===== src/rtl/xor_gate_16b.sv =====
// Registered bitwise-XOR unit for the ALU: result plus zero, parity and Hamming-distance flags.
// All outputs come straight from flops; one pair accepted per cycle with single-cycle latency.
module xor_gate_16b #(
    parameter int WIDTH = 16
) (
    input  logic                             clk,
    input  logic                             rst_n,
    input  logic                             in_valid,
    input  logic [WIDTH-1:0]                 in1,
    input  logic [WIDTH-1:0]                 in2,
    output logic                             out_valid,
    output logic [WIDTH-1:0]                 out,
    output logic                             zero,
    output logic                             parity,
    output logic [$clog2(WIDTH+1)-1:0]       hamming
);

    localparam int HW = $clog2(WIDTH + 1);

    logic [WIDTH-1:0] xor_d;
    logic             zero_d;
    logic             parity_d;
    logic [HW-1:0]    hamming_d;

    logic             valid_q;
    logic [WIDTH-1:0] out_q;
    logic             zero_q;
    logic             parity_q;
    logic [HW-1:0]    hamming_q;

    // Every flag is derived from the single XOR vector so the outputs always agree.
    always_comb begin
        xor_d     = in1 ^ in2;
        zero_d    = (xor_d == '0);
        parity_d  = ^xor_d;
        hamming_d = '0;
        for (int i = 0; i < WIDTH; i++) begin
            hamming_d = hamming_d + HW'(xor_d[i]);
        end
    end

    always_ff @(posedge clk or negedge rst_n) begin
        if (!rst_n) begin
            valid_q   <= 1'b0;
            out_q     <= '0;
            zero_q    <= 1'b1;
            parity_q  <= 1'b0;
            hamming_q <= '0;
        end else begin
            valid_q <= in_valid;
            // Results only load on an accepted pair; idle cycles hold the last result.
            if (in_valid) begin
                out_q     <= xor_d;
                zero_q    <= zero_d;
                parity_q  <= parity_d;
                hamming_q <= hamming_d;
            end
        end
    end

    assign out_valid = valid_q;
    assign out       = out_q;
    assign zero      = zero_q;
    assign parity    = parity_q;
    assign hamming   = hamming_q;

endmodule


===== config.mk =====
export PLATFORM = asap7
export DESIGN_NAME = xor_gate_16b
export DESIGN_NICKNAME = d
export VERILOG_FILES = /design/src/rtl/xor_gate_16b.sv
export SDC_FILE = /design/constraint.sdc
export NUM_CORES = 1
export LEC_CHECK = 0
export BUFFER_PORTS_ARGS = -buffer_cell BUFx4_ASAP7_75t_R
export CAP_MARGIN = 20
export CELL_PAD_IN_SITES_DETAIL_PLACEMENT = 0
export CELL_PAD_IN_SITES_GLOBAL_PLACEMENT = 1
export CORE_AREA = 1 1 7.8 9.7
export CORNER = TC
export CTS_CLUSTER_SIZE = 8
export DETAILED_ROUTE_END_ITERATION = 7
export DIE_AREA = 0 0 8.8 10.7
export PLACE_DENSITY = 0.8
export SLEW_MARGIN = 0
export SYNTH_ARGS = -nofsm -noshare
export SYNTH_HDL_FRONTEND = slang
export SYNTH_SLANG_ARGS = --single-unit

===== constraint.sdc =====
# times in ps, capacitances in fF
create_clock -name clk -period 610 [get_ports clk]
set_input_delay 61 -clock clk [delete_from_list [all_inputs] [get_ports clk]]
set_output_delay 61 -clock clk [all_outputs]
set_load 2 [all_outputs]

==> run_results.csv, run 1 <==
group,metric,value,unit
route,drc,0,
job,drv_cap,0,
yosys,synth_top_area_cell,"DFFASRHQNx1",
critical_path,endpoint_kind,"register",
placed_design,gp_congestion,0.488,
final_layout,nNetsFinal,287,
route,first_iter_violations,5,
route,wl_m3,199,µm
critical_path,rrSetupSlack,483,ps
die,die_x,8.80,µm
die,die_area,94.2,µm²
placed_design,pre_cts_ws,21.8,ps
die,coreArea,56.5,µm²
critical_path,ff2ff_path_depth,2,
timing,fin_hold_ws,11.5,ps
yosys,synth_top_flop_cell,"DFFASRHQNx1",
final_layout,synthToLayoutAreaGrowth,38.9,%
yosys,synth_cells,162,
route,via_per_inst,5.25,
route,wl_m4,33,µm
yosys,synth.area.top_cells,"DFFASRHQNx1 (39%), FAx1 (9.1%), XNOR2x2 (8.6%)",
clock_tree,cts_buffers,3,
final_layout,layout_common_cells,"BUFx4 (58), INVx1 (41), DFFASRHQNx1 (23), TIEHIx1 (23)",
final_layout,drive_gt1_share,41.5,%
final_layout,antennaDiodeCount,0,
timing,rsz0062_at_grt,"false",
clock_tree,cts_sinks,23,
yosys,ys_ff_latch,23,
route,dr.pass1.iters,3,
critical_path,crit_type,"in2reg",
timing,worst_slack,83.8,ps
placed_design,portBuffers,58,
clock_tree,worstSkewPairLatency,49,ps
clock_tree,clk_path_buf_depth,2,
yosys,synthesis.area,22.4,µm²
critical_path,path_max_fanout,4,
die,pin_count,59,
timing,finalHoldViolations,0,
yosys,syn_avg_cell_area,0.138,µm²
outcome,status,"complete, no violations",
yosys,async_flop_share,100,%
timing,skew,0,ps
critical_path,r2r-start,"hamming[3]",
global_route,grt_max_degree,43,
timing,drv_slew,0,
clock_tree,cts_setup_buffers,0,
pwr,powerDensity,7040,nW/µm²
yosys,synth_top_area_share,38.9,%
route,ant_nets,0,
clock_tree,clk_pin_slew_worst_paths,39,ps
global_route,grt_usage,5.72,%
clock_tree,cts_tree,"built",
clock_tree,cts_hold_buf,0,
yosys,ys_types,26,
pwr,peakVddDrop,2.27,mV
clock_tree,cts-resized-gates,0,
die,die_y,10.7,µm
die,initial_core_util,39.6,%
clock_tree,htree_levels,1,
critical_path,r2r_end,"hamming[3]",
global_route,overflow,0,
critical_path,cp_data_required_time,657,ps
yosys,synth-seq-area-share,38.9,%
global_route,grt_pass1_wl,686,µm
timing,fin_tns_setup,0,ps
timing,worst_pin_slew,97.8,ps
route,vias,1590,
worst_hold_path,worstHoldPathType,"in2async",
timing,setup_viol,0,
clock_tree,cts_root_buf,"BUFx2",
yosys,yosys_warnings,1,
route,wl,407,µm
critical_path,critPathLaunchType,"input port",
pwr,leakage,0.0208,µW
route,avgRoutedWirePerCell,1.34,µm
timing,slew_headroom,69.4,%
timing,fin_crit_sh,86.3,%
critical_path,arrival,574,ps
die,rows,31,
global_route,grt_pass1_vias,1647,
timing,post-route-min-period,526,ps
timing,clock.fmax,1900,MHz
placed_design,dp.final_hpwl,351,µm
final_layout,layout_commonest_cell,"BUFx4",
route,m2_length,131,µm
[critical path, cell delays in order]
cell and delay [ps]:
BUFx4 22, XNOR2x2 33, INVx1 14, FAx1 78
FAx1 60, INVx1 19, FAx1 58, FAx1 70
OR2x2 36, INVx1 15, FAx1 21, OR2x2 30
AO21x1 22, OA211x2 34
[registers in the layout, summed over array words and instances, names as in the netlist]
| name | flops |
|---|---|
| zero | 1 |
| out | 16 |
| out_valid | 1 |
| hamming | 5 |
[cells in the mapped netlist, types with 2 or more instances]
master / number
INVx1: 41
DFFASRHQNx1: 23
NAND2x1: 18
OA21x2: 18
XNOR2x2: 12
FAx1: 10
AO21x1: 6
AND4x1: 5
BUFx2: 4
XNOR2x1: 4
OR2x2: 3
AND5x1: 2
AOI211x1: 2
NAND3x1: 2
[worst max path at each step]
stage | from | endpoint | slack (ps) | cells after the start
2_1_floorplan | in1[13] | hamming[2] | 78 | 13
5_1_grt | in1[13] | hamming[1] | 59 | 13
4_1_cts | in1[13] | hamming[1] | 79 | 13
3_5_place_dp | in1[13] | hamming[2] | 22 | 14
6_report | in1[13] | hamming[2] | 84 | 14
3_3_place_gp | in1[13] | hamming[2] | 31 | 14
[final cells by class]
cell class / instances / area, µm²
fillers: 321 / 25.4
multi-input cells: 92 / 11.4
flip-flops and latches: 23 / 8.72
repair buffers: 58 / 5.92
well taps: 62 / 1.81
inverters: 41 / 1.79
tie cells: 23 / 1.01
clock buffers: 4 / 0.423
[power by group]
part           internal [µW]  leakage (µW)  switching (µW)
Sequential              49.7       0.00419            2.62
Clock                   12.0      0.000512            13.9
Combinational           70.1        0.0161            70.6
Total                    132        0.0208            87.1
[metal layers]
metal  global-route usage [%]  up-vias  share of wire (%)
M5                       3.62        0                 11
M7                          0        -                  0
M4                       2.07       44                8.1
M3                       12.2       89                 49
M6                          0        0                  0
M1                          -      605                  -
M2                       10.2      852                 32
[metrics by stage]
stage | instance area [µm²] | util (%) | total power, µW | instances
after floorplan | 23.4 | - | 167 | 184
after global placement | 30.7 | 54.3 | 195 | 299
after detailed placement | 30.7 | 54.3 | 196 | 299
after CTS | 31.1 | 55.0 | 221 | 303
after global routing | 31.1 | 55.0 | 228 | 303
final | 31.1 | 55.0 | 219 | 303
[cells by family after synthesis]
logic type	after synthesis	share of synthesized area, %
xor gates and xnor gates	17	12.4
adders and majority gates	11	9.70
buffers and inverters	46	9.83
other	1	0.195
DFF	23	38.9
and+or+nand+nor	35	15.3
AOI/OAI and AO/OA	29	13.6
Note: power is estimated with default switching activity, not from simulation.
==> run 2: changes to the inputs <==
--- a/config.mk
+++ b/config.mk
@@ -5,16 +5,18 @@
 export SDC_FILE = /design/constraint.sdc
 export NUM_CORES = 1
 export LEC_CHECK = 0
+export ABC_AREA = 1
 export BUFFER_PORTS_ARGS = -buffer_cell BUFx4_ASAP7_75t_R
 export CAP_MARGIN = 20
 export CELL_PAD_IN_SITES_DETAIL_PLACEMENT = 0
 export CELL_PAD_IN_SITES_GLOBAL_PLACEMENT = 1
-export CORE_AREA = 1 1 7.8 9.7
+export CORE_AREA = 1 1 8.1 10
 export CORNER = TC
 export CTS_CLUSTER_SIZE = 8
 export DETAILED_ROUTE_END_ITERATION = 7
-export DIE_AREA = 0 0 8.8 10.7
-export PLACE_DENSITY = 0.8
+export DIE_AREA = 0 0 9.1 11
+export PLACE_DENSITY = 0.79
+export RECOVER_POWER = 25
 export SLEW_MARGIN = 0
 export SYNTH_ARGS = -nofsm -noshare
 export SYNTH_HDL_FRONTEND = slang
==> run_results.csv, run 2 <==
group,metric,value,unit
outcome,status,"complete, no violations",
global_route,grt_pass1_vias,1717,
route,wl,423,µm
route,first_iter_violations,26,
yosys,synth_top_flop_cell,"DFFASRHQNx1",
clock_tree,clk_path_buf_depth,2,
critical_path,path_depth,12,
yosys,yosys_warnings,1,
critical_path,endpoint_kind,"register",
die,rows,33,
yosys,syn_avg_cell_area,0.133,µm²
timing,fin_tns_setup,0,ps
final_layout,synthToLayoutAreaGrowth,37.6,%
timing,skew,0,ps
clock_tree,cts-resized-gates,0,
timing,rsz0062_at_grt,"false",
timing,fin_crit_sh,90.5,%
final_layout,final_cells,329,
route,m2_length,154,µm
route,via_per_inst,5.03,
clock_tree,cts_buffers,3,
final_layout,largest_reg_flops,16,
timing,post-route-min-period,552,ps
critical_path,path_cells,"BUFx4 -> XNOR2x2 -> INVx1 -> FAx1 -> FAx1 -> INVx1 -> FAx1 -> FAx1 -> INVx1 -> FAx1 -> NOR2x1 -> AO21x1",
pwr,leakage,0.0215,µW
die,die_y,11,µm
final_layout,fin_area,33.2,µm²
critical_path,crit_type,"in2reg",
critical_path,arrival,597,ps
yosys,async_flop_share,100,%
placed_design,dpl_cell_area,32.8,µm²
yosys,synth_common_cells,"INVx1 (43), DFFASRHQNx1 (23), NOR2x1 (22)",
route,wl_m3,203,µm
critical_path,slowest_delay,111,ps
yosys,synth-seq-area-share,36.1,%
route,ant_nets,0,
clock_tree,htree_levels,1,
global_route,grt_pass1_wl,732,µm
yosys,synth_cells,181,
timing,setup_viol,0,
yosys,synth.area.top_cells,"DFFASRHQNx1 (36%), FAx1 (8.4%), NOR2x1 (8.0%)",
yosys,synth_top_area_share,36.1,%
placed_design,dpl.cell_count,325,
die,initial_core_util,38.3,%
die,die_area,100,µm²
final_layout,layout_common_cells,"BUFx4 (57), INVx1 (43), DFFASRHQNx1 (23), TIEHIx1 (23), NOR2x1 (22)",
yosys,synthesis.area,24.2,µm²
global_route,overflow,0,
placed_design,pre_cts_ws,-4.97,ps
route,avgRoutedWirePerCell,1.29,µm
yosys,ys_ff_latch,23,
global_route,grt_max_degree,31,
pwr,peakVddDrop,2.07,mV
die,die_x,9.10,µm
die,coreArea,63.0,µm²
clock_tree,cts_tree,"built",
critical_path,cp_data_required_time,656,ps
yosys,synth.most_common_cell,"INVx1",
critical_path,ff2ff_path_depth,3,
clock_tree,cts_root_buf,"BUFx2",
final_layout,nNetsFinal,309,
clock_tree,cts_setup_buffers,0,
placed_design,portBuffers,58,
global_route,grt_usage,5.68,%
critical_path,r2r_end,"zero",
critical_path,critPathLaunchType,"input port",
timing,finalHoldViolations,0,
critical_path,slowest_stage,"FAx1",
timing,slew_headroom,57.7,%
critical_path,worst_path_most_repeated_cell,"FAx1",
die,pin_count,59,
route,dr.pass1.iters,2,
job,drv_cap,0,
clock_tree,worstSkewPairLatency,48,ps
final_layout,drive_gt1_share,35.4,%
timing,worst_slack,58.2,ps
clock_tree,cts_sinks,23,
critical_path,r2r-start,"zero",
timing,drv_slew,0,
timing,fin_hold_ws,16.9,ps
timing,worst_pin_slew,135,ps
critical_path,cp_top_family,"adder cells",
critical_path,rrSetupSlack,491,ps
timing,clock.fmax,1810,MHz
critical_path,worst-path-buf-inv,4,
pwr,powerDensity,7860,nW/µm²
yosys,ys_types,28,
placed_design,dp.final_hpwl,368,µm
final_layout,antennaDiodeCount,0,
clock_tree,clk_pin_slew_worst_paths,42,ps
clock_tree,cts_hold_buf,0,
route,drc,0,
placed_design,gp_congestion,0.505,
route,wl_m4,33,µm
worst_hold_path,worstHoldPathType,"in2async",
critical_path,path_max_fanout,5,
yosys,synth_top_area_cell,"DFFASRHQNx1",
route,vias,1654,
final_layout,layout_commonest_cell,"BUFx4",
## run 2: cells by family after synthesis
family                     Yosys count  share of synthesized area [%]
adders and majority gates           10                           8.45
buffers and inverters               51                           10.1
other                                1                          0.181
AOI/OAI and AO/OA                   36                           15.4
and+or+nand+nor                     41                           17.0
xor gates and xnor gates            19                           12.7
DFF                                 23                           36.1
## run 2: worst max path at each step
stage,end,start
final,hamming[1],in2[0]
after global routing,hamming[1],in1[0]
after CTS,hamming[1],in2[0]
after detailed placement,hamming[1],in2[0]
after global placement,hamming[1],in2[0]
after floorplan,hamming[1],in2[9]
## run 2: per-stage QoR
stage                     util [%]  total power [µW]
final                         52.7               261
after global routing          52.7               274
after CTS                     52.8               264
after detailed placement      52.1               239
after global placement        52.1               239
after floorplan                  -               201
## run 2: final cells by class
class	instances	area, µm²
fillers	361	29.8
multi-input cells	106	12.9
flip-flops and latches	23	8.72
repair buffers	61	6.15
inverters	46	2.07
well taps	66	1.92
tie cells	23	1.01
clock buffers	4	0.423
## run 2: per-layer routing
layer,global-route usage [%],part of all wire [%]
M2,12.2,36
M6,0,0
M5,3.14,7.6
M7,0,0
M3,11.0,48
M4,1.67,7.8
## run 2: report_power, final
group / internal (µW) / switching [µW] / total, µW
clock network: 12.0 / 13.8 / 25.8
registers: 47.8 / 3.97 / 51.7
logic: 83.1 / 101 / 184
total: 143 / 118 / 261
==> run 3: changes to the inputs <==
--- a/config.mk
+++ b/config.mk
@@ -12,7 +12,7 @@
 export CELL_PAD_IN_SITES_GLOBAL_PLACEMENT = 1
 export CORE_AREA = 1 1 8.1 10
 export CORNER = TC
-export CTS_CLUSTER_SIZE = 8
+export CTS_CLUSTER_SIZE = 10
 export DETAILED_ROUTE_END_ITERATION = 7
 export DIE_AREA = 0 0 9.1 11
 export PLACE_DENSITY = 0.79
==> constraint.sdc (replaced) <==
# times in ps, capacitances in fF
create_clock -name clk -period 610 [get_ports clk]
set_input_delay 122 -clock clk [delete_from_list [all_inputs] [get_ports clk]]
set_output_delay 122 -clock clk [all_outputs]
set_load 2 [all_outputs]
==> run_results.csv, run 3 (synthesis gave the netlist of run 2 again) <==
group,metric,value,unit
timing,post-route-min-period,576,ps
pwr,leakage,0.0220,µW
timing,rsz0062_at_grt,"false",
route,ant_nets,0,
route,via_per_inst,4.99,
critical_path,slowest_delay,70,ps
global_route,grt_pass1_vias,1667,
global_route,top_usage_layer,"M3",
critical_path,critPathLaunchType,"input port",
clock_tree,cts_hold_buf,0,
final_layout,layout_commonest_cell,"BUFx4",
die,coreArea,63.0,µm²
placed_design,dp.final_hpwl,381,µm
final_layout,multi_input_area,12.9,µm²
clock_tree,cts-resized-gates,0,
clock_tree,clk_path_buf_depth,2,
timing,fin_crit_sh,94.4,%
pwr,powerDensity,8120,nW/µm²
final_layout,nNetsFinal,313,
timing,slew_headroom,58.8,%
timing,worst_slack,34.2,ps
timing,worst_pin_slew,132,ps
critical_path,crit_type,"in2reg",
route,wl,435,µm
critical_path,arrival,608,ps
die,initial_core_util,38.3,%
timing,skew,0,ps
timing,setup_viol,0,
job,drv_cap,0,
pwr,finalPower,273,µW
global_route,grt_use_m2,11.0,%
final_layout,largest_reg_flops,16,
final_layout,synthToLayoutAreaGrowth,39.1,%
route,dr.pass1.iters,2,
global_route,grt_pass1_wl,697,µm
clock_tree,worstSkewPairLatency,48,ps
global_route,overflow,0,
clock_tree,cts_sinks,23,
final_layout,drive_gt1_share,36.7,%
placed_design,pre_cts_ws,-28.4,ps
final_layout,area.sequential,8.72,µm²
clock_tree,clk_pin_slew_worst_paths,41,ps
timing,finalHoldViolations,0,
critical_path,endpoint_kind,"register",
critical_path,worst_path_most_repeated_cell,"FAx1",
global_route,grt_max_degree,31,
route,first_iter_violations,49,
worst_hold_path,worstHoldPathType,"reg2reg",
route,avgRoutedWirePerCell,1.31,µm
die,pin_count,59,
final_layout,antennaDiodeCount,0,
global_route,grt_util_m3,11.7,%
critical_path,slowest_stage,"FAx1",
clock_tree,cts_tree,"built",
die,die_x,9.10,µm
outcome,status,"complete, no violations",
final_layout,layout_common_cells,"BUFx4 (57), INVx1 (42), DFFASRHQNx1 (23), TIEHIx1 (23), NOR2x1 (22)",
clock_tree,cts_root_buf,"BUFx2",
clock_tree,cts_buffers,3,
route,vias,1661,
clock_tree,htree_levels,1,
placed_design,gp_congestion,0.486,
timing,clock.fmax,1740,MHz
critical_path,path_max_fanout,3,
pwr,peakVddDrop,2.91,mV
critical_path,path_cells,"BUFx4 -> XNOR2x2 -> INVx1 -> FAx1 -> FAx1 -> INVx1 -> FAx1 -> FAx1 -> NOR2x1 -> FAx1 -> NOR2x1 -> AO21x1",
clock_tree,cts_setup_buffers,0,
route,drc,0,
placed_design,portBuffers,58,
die,die_y,11,µm
die,rows,33,
timing,drv_slew,0,
critical_path,cp_data_required_time,642,ps
die,die_area,100,µm²
final_layout,n_fill_cell,347,
global_route,m4_usage,1.07,%
global_route,grt_usage,5.51,%
==> run 3: cell count changes in the layout (fill, tap and decap cells not counted), sizes merged <==
cell | previous run | this run
BUF | 65 | 69
==> run 3: layout make-up <==
cell class                      count  share of cell area [%]
Multi-Input combinational cell    106                    38.5
Sequential cell                    23                    25.9
Timing Repair Buffer               65                    19.3
Inverter                           46                    6.20
Tap cell                           66                    5.73
Tie cell                           23                    2.99
Clock buffer                        4                    1.26
==> run 3: final timing paths <==
path,end,slack [ps],start,cells after the start
setup / recovery,hamming[1],34,in2[0],12
hold / removal,hamming[0],54,hamming[0],1
setup reg to reg,hamming[3],490,hamming[3],3
hold reg to reg,hamming[0],54,hamming[0],1
max in group asynchronous,zero,476,rst_n,1
min in group asynchronous,out[4],81,rst_n,1
==> run 3: per-stage QoR <==
stage	area (µm²)	instances	setup TNS (ps)	hold WS, ps	util (%)
after floorplan	25.1	203	-22.6	54.8	-
after global placement	33.2	329	-83.3	56.9	52.7
after detailed placement	33.2	329	-103	57.0	52.7
after CTS	33.6	333	0	54.2	53.4
after global routing	33.6	333	0	56.9	53.3
final	33.6	333	0	53.8	53.3
==> run 3: report_power, final <==
| group | leakage [µW] | switching (µW) | internal, µW |
|---|---|---|---|
| Clock | 0.000512 | 13.6 | 12.0 |
| Sequential | 0.00396 | 3.98 | 47.8 |
| Combinational | 0.0175 | 104 | 91.4 |
| Total | 0.0220 | 122 | 151 |
==> run 3: layer usage <==
metal	wire length, µm	share of wire, %
M5	37	8.5
M4	32	7.4
M7	0	0
M6	0	0
M3	219	50
M2	146	34
==> run 3: worst max-delay path: cells and delay by family <==
kind	cells	cell delay (ps)
adder cells (fa/ha/maj)	5	333
XOR/XNOR	1	36
AO/OA/AOI/OAI	1	19
buffers and inverters	3	54
AND/OR/NAND/NOR	2	43
